--- src/rtl/except_stage_pipe_pkg.sv ---
// Shared exception pack type and FSM state for the per-stage exception merge pipeline.
// Imported by the interface, the priority selector and the top.
package ExceptStruct;

  localparam int EXLEN = 64;

  typedef struct packed {
    logic             except;
    logic [EXLEN-1:0] epc;
    logic [EXLEN-1:0] ecause;
    logic [EXLEN-1:0] etval;
  } ExceptPack;

  typedef enum logic {
    IDLE = 1'b0,
    HELD = 1'b1
  } ExceptState;

  // Select-index width; a single source still needs one bit.
  function automatic int selWidth(input int n);
    return (n > 1) ? $clog2(n) : 1;
  endfunction

endpackage

--- src/rtl/except_stage_pipe_if.sv ---
// Bus bundle of the exception stage: control, local sources and upstream pack in,
// merged pack and status out.
interface except_stage_pipe_if
  import ExceptStruct::*;
#(
  parameter int NSRC = 4,
  parameter int XLEN = 64
) ();

  localparam int SELW = selWidth(NSRC);

  logic                 stall;
  logic                 flush;
  logic                 valid_i;
  logic [XLEN-1:0]      pc_i;
  logic [NSRC-1:0]      src_req_i;
  logic [NSRC*XLEN-1:0] src_cause_i;
  logic [NSRC*XLEN-1:0] src_tval_i;
  ExceptPack            except_i;
  ExceptPack            except_o;
  logic                 except_happen_o;
  logic [SELW-1:0]      src_sel_o;
  logic                 held_o;

  modport master (
    output stall, flush, valid_i, pc_i, src_req_i, src_cause_i, src_tval_i, except_i,
    input  except_o, except_happen_o, src_sel_o, held_o
  );

  modport slave (
    input  stall, flush, valid_i, pc_i, src_req_i, src_cause_i, src_tval_i, except_i,
    output except_o, except_happen_o, src_sel_o, held_o
  );

endinterface

--- src/rtl/except_stage_pipe_prio_sel.sv ---
// Fixed-priority selector: the lowest requesting index wins and its cause/tval are
// extracted from the packed source buses.
module except_prio_sel
  import ExceptStruct::*;
#(
  parameter int NSRC = 4,
  parameter int XLEN = 64,
  parameter int SELW = selWidth(NSRC)
) (
  input  logic [NSRC-1:0]      i_req,
  input  logic [NSRC*XLEN-1:0] i_cause,
  input  logic [NSRC*XLEN-1:0] i_tval,
  output logic                 o_any,
  output logic [SELW-1:0]      o_idx,
  output logic [XLEN-1:0]      o_cause,
  output logic [XLEN-1:0]      o_tval
);

  // Scan from the top down so the last hit, the lowest index, is what remains.
  always_comb begin
    o_any   = |i_req;
    o_idx   = '0;
    o_cause = '0;
    o_tval  = '0;
    for (int k = NSRC - 1; k >= 0; k--) begin
      if (i_req[k]) begin
        o_idx   = SELW'(k);
        o_cause = i_cause[k*XLEN +: XLEN];
        o_tval  = i_tval[k*XLEN +: XLEN];
      end
    end
  end

endmodule

--- src/rtl/except_stage_pipe.sv ---
// Merges local exception sources with the upstream pack, forwards the result through
// DEPTH stall/flush-aware stages, and suppresses repeat exception pulses until flush.
module except_stage_pipe
  import ExceptStruct::*;
#(
  parameter int NSRC  = 4,
  parameter int DEPTH = 1,
  parameter int XLEN  = EXLEN
) (
  input logic                clk,
  input logic                rst,
  except_stage_pipe_if.slave bus
);

  localparam int SELW = selWidth(NSRC);

  logic [NSRC-1:0] w_elig;
  logic            w_any;
  logic [SELW-1:0] w_selIdx;
  logic [XLEN-1:0] w_selCause;
  logic [XLEN-1:0] w_selTval;
  ExceptPack       w_local;
  ExceptPack       w_merged;
  ExceptState      r_state;
  ExceptState      w_stateNext;
  ExceptPack       r_stage [DEPTH];

  assign w_elig = {NSRC{bus.valid_i}} & bus.src_req_i;

  except_prio_sel #(
    .NSRC (NSRC),
    .XLEN (XLEN),
    .SELW (SELW)
  ) u_prio_sel (
    .i_req   (w_elig),
    .i_cause (bus.src_cause_i),
    .i_tval  (bus.src_tval_i),
    .o_any   (w_any),
    .o_idx   (w_selIdx),
    .o_cause (w_selCause),
    .o_tval  (w_selTval)
  );

  always_comb begin
    w_local = '0;
    if (w_any) begin
      w_local.except = 1'b1;
      w_local.epc    = bus.pc_i;
      w_local.ecause = w_selCause;
      w_local.etval  = w_selTval;
    end
    w_merged = bus.except_i.except ? bus.except_i : w_local;
  end

  always_ff @(posedge clk or negedge rst) begin
    if (!rst) begin
      r_state <= IDLE;
    end else begin
      r_state <= w_stateNext;
    end
  end

  // Flush always wins; entering HELD needs an exception actually captured by stage 0.
  always_comb begin
    w_stateNext = r_state;
    if (bus.flush) begin
      w_stateNext = IDLE;
    end else if (!bus.stall && (r_state == IDLE) && w_merged.except) begin
      w_stateNext = HELD;
    end
  end

  for (genvar i = 0; i < DEPTH; i++) begin : g_stage
    always_ff @(posedge clk or negedge rst) begin
      if (!rst) begin
        r_stage[i] <= '0;
      end else if (bus.flush) begin
        r_stage[i] <= '0;
      end else if (!bus.stall) begin
        if (i == 0) begin
          r_stage[i] <= w_merged;
        end else begin
          r_stage[i] <= r_stage[(i > 0) ? i - 1 : 0];
        end
      end
    end
  end

  assign bus.except_o        = r_stage[DEPTH-1];
  assign bus.held_o          = (r_state == HELD);
  assign bus.src_sel_o       = w_selIdx;
  assign bus.except_happen_o = w_any & ~bus.except_i.except & (r_state != HELD) & ~bus.flush;

endmodule

--- src/flat_wrapper.sv ---
// flat-port wrapper written by rule: the top's interface ports become plain ports
module except_stage_pipe_flat import ExceptStruct::*;
#(
  parameter int NSRC  = 4,
  parameter int DEPTH = 1,
  parameter int XLEN  = EXLEN
)
  (clk, rst, bus_stall, bus_flush, bus_valid_i, bus_pc_i, bus_src_req_i, bus_src_cause_i, bus_src_tval_i, bus_except_i, bus_except_o, bus_except_happen_o, bus_src_sel_o, bus_held_o);
  except_stage_pipe_if #(.NSRC(NSRC), .XLEN(XLEN)) bus_i ();
  input logic clk;
  input logic rst;
  input wire logic [$bits(bus_i.stall)-1:0] bus_stall;
  input wire logic [$bits(bus_i.flush)-1:0] bus_flush;
  input wire logic [$bits(bus_i.valid_i)-1:0] bus_valid_i;
  input wire logic [$bits(bus_i.pc_i)-1:0] bus_pc_i;
  input wire logic [$bits(bus_i.src_req_i)-1:0] bus_src_req_i;
  input wire logic [$bits(bus_i.src_cause_i)-1:0] bus_src_cause_i;
  input wire logic [$bits(bus_i.src_tval_i)-1:0] bus_src_tval_i;
  input wire logic [$bits(bus_i.except_i)-1:0] bus_except_i;
  output wire logic [$bits(bus_i.except_o)-1:0] bus_except_o;
  output wire logic [$bits(bus_i.except_happen_o)-1:0] bus_except_happen_o;
  output wire logic [$bits(bus_i.src_sel_o)-1:0] bus_src_sel_o;
  output wire logic [$bits(bus_i.held_o)-1:0] bus_held_o;
  assign bus_i.stall = bus_stall;
  assign bus_i.flush = bus_flush;
  assign bus_i.valid_i = bus_valid_i;
  assign bus_i.pc_i = bus_pc_i;
  assign bus_i.src_req_i = bus_src_req_i;
  assign bus_i.src_cause_i = bus_src_cause_i;
  assign bus_i.src_tval_i = bus_src_tval_i;
  assign bus_i.except_i = bus_except_i;
  assign bus_except_o = bus_i.except_o;
  assign bus_except_happen_o = bus_i.except_happen_o;
  assign bus_src_sel_o = bus_i.src_sel_o;
  assign bus_held_o = bus_i.held_o;
  except_stage_pipe #(.NSRC(NSRC), .DEPTH(DEPTH), .XLEN(XLEN)) u_core (.clk(clk), .rst(rst), .bus(bus_i));
endmodule
--- config.mk ---
export PLATFORM = asap7
export DESIGN_NAME = except_stage_pipe_flat
export DESIGN_NICKNAME = d
export VERILOG_FILES = /design/src/rtl/except_stage_pipe_pkg.sv /design/src/rtl/except_stage_pipe_if.sv /design/src/rtl/except_stage_pipe_prio_sel.sv /design/src/rtl/except_stage_pipe.sv /design/src/flat_wrapper.sv
export SDC_FILE = /design/constraint.sdc
export NUM_CORES = 1
export LEC_CHECK = 0
export ABC_AREA = 1
export CORE_AREA = 0.8 0.8 32.9 33.1
export CORNER = BC
export CTS_CLUSTER_SIZE = 10
export DETAILED_ROUTE_END_ITERATION = 6
export DIE_AREA = 0 0 33.7 33.9
export DONT_BUFFER_PORTS = 1
export MAX_ROUTING_LAYER = M5
export PLACE_DENSITY = 0.38
export SLEW_MARGIN = 20
export SYNTH_ARGS = -nofsm -noshare
export SYNTH_HDL_FRONTEND = slang
export SYNTH_SLANG_ARGS = --single-unit
export TNS_END_PERCENT = 30
--- constraint.sdc ---
# times in ps, capacitances in fF
create_clock -name clk -period 450 [get_ports clk]
set_clock_uncertainty 20 [all_clocks]
set_input_delay 45 -clock clk [delete_from_list [all_inputs] [get_ports clk]]
set_output_delay 45 -clock clk [all_outputs]
set_load 5 [all_outputs]
==> flow_summary.yaml, run 1 <==
layout:
  fill_cells: 5515
  layout-drive-gt1-share_pct: 37.22
  post-route-cell-area_um2: 376.1
  synthToLayoutAreaGrowth_pct: 43.14
  num_antenna_cells: 0
  layout_commonest_cell: "BUFx2"
  fin_nets: 4669
  layout_common_cells: "1285 x BUFx2, 710 x INVx1, 452 x OAI21x1, 450 x NAND2x1, 256 x AO21x1"
  multi_input_area_um2: 143.8
  fin_util_pct: 36.50
  ff_latch_area_um2: 73.54
timing:
  hold-worst-slack_ps: -13.41
  fin_setup_tns_ps: 0
  slew_viol_final: 0
  rsz0062_at_grt: "false"
  tightest_slew_ps: 313.6
  relSlewSlack_pct: 1.990
  setup_viol: 0
  period_share_pct: 68.37
  layout_min_cycle_time_ps: 307.7
  max_freq_ghz: 3.250
  final_hold_viol_count: 19
die:
  core-area_um2: 1031
  dieWidth_um: 33.70
  row_count: 119
  ios: 975
  dieArea_um2: 1142
  initial_core_util_pct: 25.50
  die_y_um: 33.90
grt:
  grt_max_degree: 171
  grt.overflow.total: 0
  m2_usage_pct: 20.55
  grt_use_m4_pct: 5.850
  grt_busiest_layer: "M2"
  grt_use_m3_pct: 17.95
  grt.total_usage_pct: 12.99
  grt_first_pass_wirelength_um: 13830
  grt_pass1_vias: 22312
clock_network:
  post-cts-setup-buffer-count: 0
  root_buffer: "BUFx8"
  cts_buffers: 17
  clk_latency_ps: 65
  max-clock-path-buffers: 2
  htreeDepth: 4
  cts_tree: "done"
  cts.clk_slew.worst_paths_ps: 13
  cts_hold_buf: 583
  clock_sinks: 194
power_and_ir_drop:
  p_per_area_nw_per_um2: 5818
  vdd_drop_max_uv: 3067
  p_leak_nw: 192.2
  power_w: 0.002188
drt:
  firstDrtPassIters: 4
  drt_wl_total_um: 10100
  wire_per_inst_um: 2.404
  drt_iter0_drc: 397
  route.detailed.drc: 0
  vias: 26430
  vias_per_cell: 6.290
  antenna_left: 0
worst_setup_path:
  required_ps: 385
  crit_arrival_ps: 243
  path_max_fanout: 33
  startpoint_type: "input pin"
  cp-end-kind: "primary output"
  reg2reg_depth: 5
  path_class: "input pin to primary output"
yosys:
  ys.warnings.count: 1
  yosysSeqAreaShare_pct: 27.99
  avgSynthCellArea_um2: 0.1050
  netlist-cell-type-count: 20
  synth_area_leaders: "DFFASRHQNx1 28%, OAI21x1 20%, NAND2x1 15%, INVx1 12%, AOI21x1 8.6%"
  synth_cells: 2502
  netlist.area_leader.share_pct: 27.99
  synth-seq-cells: 194
  yosysTopAreaCell: "DFFASRHQNx1"
  syn-cell-area_um2: 262.8
flow_run:
  max-cap-violations: 0
placement:
  placed_cell_area_um2: 272.4
  dp_hpwl_um: 7442
  io_buffers: 0
  gp_congestion: 0.6507
worst_hold_path:
  hp-class: "input pin to flop"
  hold-path-cell-count: 4
status:
  violations: "negative hold slack"
  status: "complete, but fails checks"
-- final timing paths --
| check | start | endpoint | slack (ps) |
|---|---|---|---|
| hold / removal | bus_src_cause_i[47] | u_core.bus.except_o[111] | -13 |
| setup / recovery | bus_valid_i | bus_src_sel_o[0] | 142 |
| min in group asynchronous | rst | u_core.bus.except_o[154] | 10 |
| setup reg to reg | u_core.bus.except_o[102] | u_core.bus.except_o[102] | 302 |
| hold reg to reg | u_core.bus.except_o[192] | u_core.bus.except_o[192] | 32 |
| max in group asynchronous | rst | u_core.bus.except_o[0] | 295 |
-- through the flow --
step	setup WS (ps)	instances	hold slack (ps)
after floorplan	212.8	2695	8.097
after global placement	127.5	2881	16.09
after detailed placement	149.3	2881	16.33
after CTS	149.0	3496	-36.82
after global routing	138.6	4202	-17.86
final	142.3	4202	-13.41
-- Yosys cell counts (all sizes together) --
| cell type | n |
|---|---|
| INV | 712 |
| NAND2 | 452 |
| OAI21 | 452 |
| AO21 | 256 |
| DFFASRHQN | 194 |
| AOI21 | 193 |
| BUF | 170 |
| AND2 | 66 |
| NOR2 | 3 |
| AND3 | 1 |
| OA211 | 1 |
| OA21 | 1 |
| TIEHI | 1 |
-- worst max-delay path, cell delays in order --
cell,delay [ps]
NAND2x1,19
NOR2x2,42
BUFx6f,38
OA21x2,42
-- area by class of cell --
class / instances / area share [%]
Multi-Input combinational cell: 1425 / 38.23
Timing Repair Buffer: 1347 / 27.04
Sequential cell: 194 / 19.55
Inverter: 712 / 8.303
Tap cell: 298 / 2.310
Tie cell: 194 / 2.256
Clock buffer: 20 / 1.554
Clock inverter: 12 / 0.7481
-- cell families (layout without fill, tap and decap cells) --
logic type,count (synthesis),count (layout),share of synthesized area [%]
AOI/OAI and AO/OA,903,903,37.24
buffers and inverters,882,2091,17.33
DFF,194,194,27.99
other,1,194,0.01665
and+or+nand+nor,522,522,17.42
-- layer usage --
metal	share of wire, %	routed length (µm)	vias to the layer above
M7	0	0	-
M6	0	0	0
M5	8.0	811	0
M4	13	1291	585
M3	45	4497	1983
M2	35	3501	13739
M1	-	-	10123
-- registers in the layout, indices dropped and copies added, names as in the netlist --
register             count
u_core.bus.held_o        1
u_core.bus.except_o    193
-- power by group --
group / internal (W) / leakage (nW) / total (W) / switching [W]
logic: 0.000425 / 165 / 0.000961 / 0.000536
registers: 0.000482 / 20.6 / 0.000495 / 0.0000136
clock network: 0.000402 / 7.11 / 0.000732 / 0.000330
total: 0.00131 / 192 / 0.00219 / 0.000880
No activity file was read; power rests on OpenSTA's default activity.
==> run 2: changes to the inputs <==
==> constraint.sdc (replaced) <==
# times in ps, capacitances in fF
create_clock -name clk -period 310 [get_ports clk]
set_clock_uncertainty 20 [all_clocks]
set_input_delay 31 -clock clk [delete_from_list [all_inputs] [get_ports clk]]
set_output_delay 31 -clock clk [all_outputs]
set_load 5 [all_outputs]
==> run 2 against run 1 <==
  * The flow finishes with violations (negative hold slack, max-slew violations, negative setup slack)
  * Wire length shrank 0.13%
  * Sequential power is 45% higher
  * Critical endpoint is now u_core.bus.except_o[72]
  * Sequential share of layout area is 0.16 points lower
  * Die area stayed put
==> flow_summary.yaml, run 2 (same netlist as run 1, synthesis figures left out) <==
timing:
  final_hold_viol_count: 75
  rsz0062_at_grt: "false"
  hold-worst-slack_ps: -28.88
  relSlewSlack_pct: -5.745
  layout_min_cycle_time_ps: 312.1
  tightest_slew_ps: 338.4
  setup_viol: 3
  period_share_pct: 100.7
  slew_viol_final: 45
  max_freq_ghz: 3.204
  setup_ws_ps: -2.124
worst_hold_path:
  hp-class: "input pin to flop"
  hold_start: "bus_src_tval_i[53]"
  hold-path-cell-count: 4
  hold_path_end: "u_core.bus.except_o[53]"
die:
  dieArea_um2: 1142
  dieWidth_um: 33.70
  die_y_um: 33.90
  ios: 975
  core-area_um2: 1031
  initial_core_util_pct: 25.50
  row_count: 119
drt:
  drt-m2-wl_um: 3547
  route.detailed.drc: 0
  drt_iter0_drc: 355
  dr_wl_m3_um: 4495
  antenna_left: 0
  vias: 26559
  drt_wl_total_um: 10090
  wire_per_inst_um: 2.386
  firstDrtPassIters: 4
  wl_m4_um: 1247
  vias_per_cell: 6.282
layout:
  fin_nets: 4695
  num_antenna_cells: 0
  largest_reg_flops: 193
  stdcell_count: 4228
  layout_common_cells: "1294 x BUFx2, 710 x INVx1, 452 x OAI21x1, 450 x NAND2x1, 256 x AO21x1"
  layout-drive-gt1-share_pct: 37.63
  fill_cells: 5575
  layout_commonest_cell: "BUFx2"
  synthToLayoutAreaGrowth_pct: 44.36
grt:
  grt.total_usage_pct: 13.01
  grt_pass1_vias: 22308
  grt_max_degree: 138
  grt.overflow.total: 0
  grt_first_pass_wirelength_um: 13850
placement:
  io_buffers: 0
  dp_hpwl_um: 7551
  gp_congestion: 0.6605
  placed_cells: 2896
worst_setup_path:
  critPathTopFamily: "buffers and inverters"
  path_common_cell: "BUFx2"
  r2r-end: "u_core.bus.except_o[102]"
  reg2reg_depth: 6
  crit_arrival_ps: 348
  cp-end-kind: "flop"
  path_class: "input pin to flop"
  path_max_fanout: 102
  r2r-start: "u_core.bus.except_o[102]"
  ff2ff_setup_slack_ps: 150
  cp.buffers_inverters: 7
  slowest_delay_ps: 47
  critPathSlowestCell: "AO21x1"
  path_cells: "BUFx24, BUFx16f, AO21x1, BUFx2, AOI21x1, BUFx2, OAI21x1, BUFx2, BUFx2, BUFx2"
  required_ps: 345
  startpoint_type: "input pin"
status:
  status: "complete, but fails checks"
  violations: "negative hold slack, max-slew violations, negative setup slack"
power_and_ir_drop:
  switchingPower_w: 0.001291
  p_leak_nw: 195.5
  clkPwrFrac_pct: 32.9
  p_per_area_nw_per_um2: 8346
  power_w: 0.003166
  internal_power_w: 0.001874
  sw_frac_of_total_pct: 40.79
  p_comb_share_pct: 44.4
  seqPwrFrac_pct: 22.7
  vdd_drop_max_uv: 4598
flow_run:
  max-cap-violations: 0
clock_network:
  cts_hold_buf: 587
  cts_tree: "done"
  post-cts-setup-buffer-count: 0
  clk_latency_ps: 65
  cts_buffers: 17
  cts.clk_slew.worst_paths_ps: 15
  clock_sinks: 194
  max-clock-path-buffers: 2
  htreeDepth: 4
  root_buffer: "BUFx8"
-- run 2: power by group through the flow --
stage	registers [W]	clock network (W)	logic [W]
floorplan	0.000731	0	0.000823
global placement	0.000734	0	0.000905
detailed placement	0.000734	0	0.000950
CTS	0.000719	0.00107	0.00114
global route	0.000721	0.00110	0.00147
finish	0.000719	0.00104	0.00140
-- run 2: layout make-up --
type	instances	area [µm²]	area share [%]
clock buffer	17	5.307	1.399
clock inverter	15	3.485	0.9187
inverter	712	31.23	8.233
multi-input combinational	1425	143.8	37.91
sequential	194	73.54	19.39
tap	298	8.690	2.291
tie	194	8.486	2.237
timing repair buffer	1373	104.8	27.62
-- run 2: worst max path at each step --
stage,from,endpoint,slack (ps),cells past startpoint
3_3_place_gp,bus_except_i[192],u_core.bus.except_o[174],-11,4
2_1_floorplan,bus_valid_i,bus_except_happen_o,101,7
6_report,bus_except_i[192],u_core.bus.except_o[72],-2,10
4_1_cts,bus_except_i[192],bus_except_happen_o,11,3
5_1_grt,bus_except_i[192],u_core.bus.except_o[72],37,10
3_5_place_dp,bus_except_i[192],u_core.bus.except_o[174],-0.2,5
-- run 2: tightest hold or removal path, delay by kind of cell --
kind	cells	cell delay, ps
buf+inv	1	13
compound gates	3	25
-- run 2: through the flow --
stage               TNS, ps  cell area (µm²)  utilization, %  setup slack, ps
finish               -2.947            379.3           36.81           -2.124
global route              0            379.3           36.81            37.18
CTS                       0            326.1           31.64            10.92
detailed placement  -0.1716            274.4           26.63          -0.1716
global placement     -239.8            272.9           26.48           -10.74
floorplan                 0            271.2               -            100.8
-- run 2: metal layers --
metal	global-route usage (%)	part of all wire [%]
M5	4.855	7.9
M4	5.610	12
M7	-	0
M3	18.30	45
M2	20.77	35
M6	-	0
==> run 3: changes to the inputs <==
--- a/config.mk
+++ b/config.mk
@@ -6,6 +6,8 @@
 export NUM_CORES = 1
 export LEC_CHECK = 0
 export ABC_AREA = 1
+export CELL_PAD_IN_SITES_DETAIL_PLACEMENT = 1
+export CELL_PAD_IN_SITES_GLOBAL_PLACEMENT = 1
 export CORE_AREA = 0.8 0.8 32.9 33.1
 export CORNER = BC
 export CTS_CLUSTER_SIZE = 10
@@ -13,7 +15,7 @@
 export DIE_AREA = 0 0 33.7 33.9
 export DONT_BUFFER_PORTS = 1
 export MAX_ROUTING_LAYER = M5
-export PLACE_DENSITY = 0.38
+export PLACE_DENSITY = 0.49
 export SLEW_MARGIN = 20
 export SYNTH_ARGS = -nofsm -noshare
 export SYNTH_HDL_FRONTEND = slang
==> constraint.sdc (replaced) <==
# times in ps, capacitances in fF
create_clock -name clk -period 358 [get_ports clk]
set_clock_uncertainty 20 [all_clocks]
set_input_delay 35.8 -clock clk [delete_from_list [all_inputs] [get_ports clk]]
set_output_delay 35.8 -clock clk [all_outputs]
set_load 5 [all_outputs]
==> run 3 against run 2 <==
  * The flow still finishes with violations (negative hold slack, max-slew violations, negative setup slack)
  * Via count up 1.2%
  * Largest power group unchanged
  * Final area down 0.47%
  * Clock-buffer cell count up 1
  * Global-route usage up 0.70 points
  * Critical path type unchanged
  * Register-to-register slack better by 52 ps
==> flow_summary.yaml, run 3 (same netlist as run 1, synthesis figures left out) <==
drt:
  firstDrtPassIters: 5
  drt_wl_total_um: 11030
  vias_per_cell: 6.366
  antenna_left: 0
  drt-m2-wl_um: 3768
  route.detailed.drc: 0
  vias: 26872
  drt_iter0_drc: 294
  wl_m4_um: 1326
  wire_per_inst_um: 2.612
  dr_wl_m3_um: 5112
flow_run:
  max-cap-violations: 0
clock_network:
  cts_buffers: 17
  cts_tree: "done"
  max-clock-path-buffers: 2
  root_buffer: "BUFx8"
  cts.clk_slew.worst_paths_ps: 14
  htreeDepth: 4
  clk_latency_ps: 64
  clock_sinks: 194
die:
  initial_core_util_pct: 25.50
  core-area_um2: 1031
  dieArea_um2: 1142
  die_y_um: 33.90
  row_count: 119
  ios: 975
  dieWidth_um: 33.70
placement:
  dp_hpwl_um: 7783
  gp_congestion: 0.6448
  placed_cells: 2892
  io_buffers: 0
worst_setup_path:
  startpoint_type: "input pin"
  ff2ff_setup_slack_ps: 202
  reg2reg_depth: 6
  r2r-start: "u_core.bus.except_o[100]"
  cp-startpoint: "bus_except_i[192]"
  cp-end-kind: "flop"
  path_common_cell: "BUFx2"
  crit_arrival_ps: 430
  cp.buffers_inverters: 8
  critPathSlowestCell: "BUFx2"
  path_max_fanout: 105
  path_class: "input pin to flop"
  required_ps: 392
  slowest_delay_ps: 52
  r2r-end: "u_core.bus.except_o[100]"
  path_cells: "BUFx2, BUFx24, BUFx16f, AO21x1, BUFx2, AOI21x1, BUFx2, OAI21x1, BUFx2, BUFx2, BUFx2"
  critPathTopFamily: "buffers and inverters"
power_and_ir_drop:
  p_leak_nw: 195.1
  p_per_area_nw_per_um2: 7223
  power_w: 0.002727
  vdd_drop_max_uv: 3576
grt:
  grt_first_pass_wirelength_um: 14640
  grt.overflow.total: 0
  grt_max_degree: 141
  grt.total_usage_pct: 13.72
  grt_pass1_vias: 23344
status:
  violations: "negative hold slack, max-slew violations, negative setup slack"
  status: "complete, but fails checks"
timing:
  final_hold_viol_count: 81
  layout_min_cycle_time_ps: 395.6
  rsz0062_at_grt: "false"
  max_freq_ghz: 2.528
  relSlewSlack_pct: -21.70
  fin_setup_tns_ps: -442.8
  setup_ws_ps: -37.62
  period_share_pct: 110.5
  hold-worst-slack_ps: -23.06
  slew_viol_final: 49
  setup_viol: 19
  tightest_slew_ps: 389.4
layout:
  layout_common_cells: "1292 x BUFx2, 710 x INVx1, 452 x OAI21x1, 450 x NAND2x1, 256 x AO21x1"
  fin_nets: 4690
  num_antenna_cells: 0
  synthToLayoutAreaGrowth_pct: 43.68
  stdcell_count: 4221
  layout_commonest_cell: "BUFx2"
  layout-drive-gt1-share_pct: 37.52
  largest_reg_flops: 193
  fill_cells: 7055
worst_hold_path:
  hold_path_end: "u_core.bus.except_o[81]"
  hold_start: "bus_src_cause_i[17]"
  hold-path-cell-count: 4
  hp-class: "input pin to flop"
## run 3: layer usage
layer	global-route usage (%)	vias up	share of wire, %
M7	-	-	0
M5	5.351	0	7.4
M1	-	10163	-
M2	21.26	14261	34
M3	19.60	1878	46
M4	5.967	570	12
M6	-	0	0
## run 3: worst max path at each step
stage	depth (start not counted)	to	slack (ps)
after detailed placement	7	u_core.bus.except_o[76]	103
after global placement	7	u_core.bus.except_o[70]	100
final	11	u_core.bus.except_o[52]	-38
after CTS	4	bus_except_happen_o	59
after global routing	11	u_core.bus.except_o[71]	10
after floorplan	7	bus_except_happen_o	139
## run 3: area by class of cell
cell class                      instances  area (µm²)  share of cell area [%]
Multi-Input combinational cell       1425       143.8                   38.09
Tap cell                              298       8.690                   2.302
Clock buffer                           18       5.540                   1.468
Clock inverter                         12       2.056                  0.5445
Timing Repair Buffer                 1368       104.2                   27.60
Tie cell                              194       8.486                   2.248
Sequential cell                       194       73.54                   19.48
Inverter                              712       31.23                   8.272
## run 3: repair_timing
action                                 in CTS  in global routing
setup buffers                               0                  0
hold buffers                              586                707
endpoints found under the hold margin     388                215
## run 3: power breakdown
group          internal [W]  switching (W)
clock              0.000477       0.000400
combinational      0.000541       0.000686
sequential         0.000606      0.0000176
## run 3: worst min-delay path: cells and delay by family
kind,cells,cell delay (ps)
AOI/OAI and AO/OA,3,25
buffers and inverters,1,13
## run 3: metrics by stage
step           util [%]  setup WS [ps]  area [µm²]
2_1_floorplan         -          139.2       271.2
3_3_place_gp      26.55          99.83       273.7
3_5_place_dp      26.55          102.9       273.7
4_1_cts           31.44          59.50       324.1
5_1_grt           36.63          9.624       377.5
6_report          36.63         -37.62       377.5
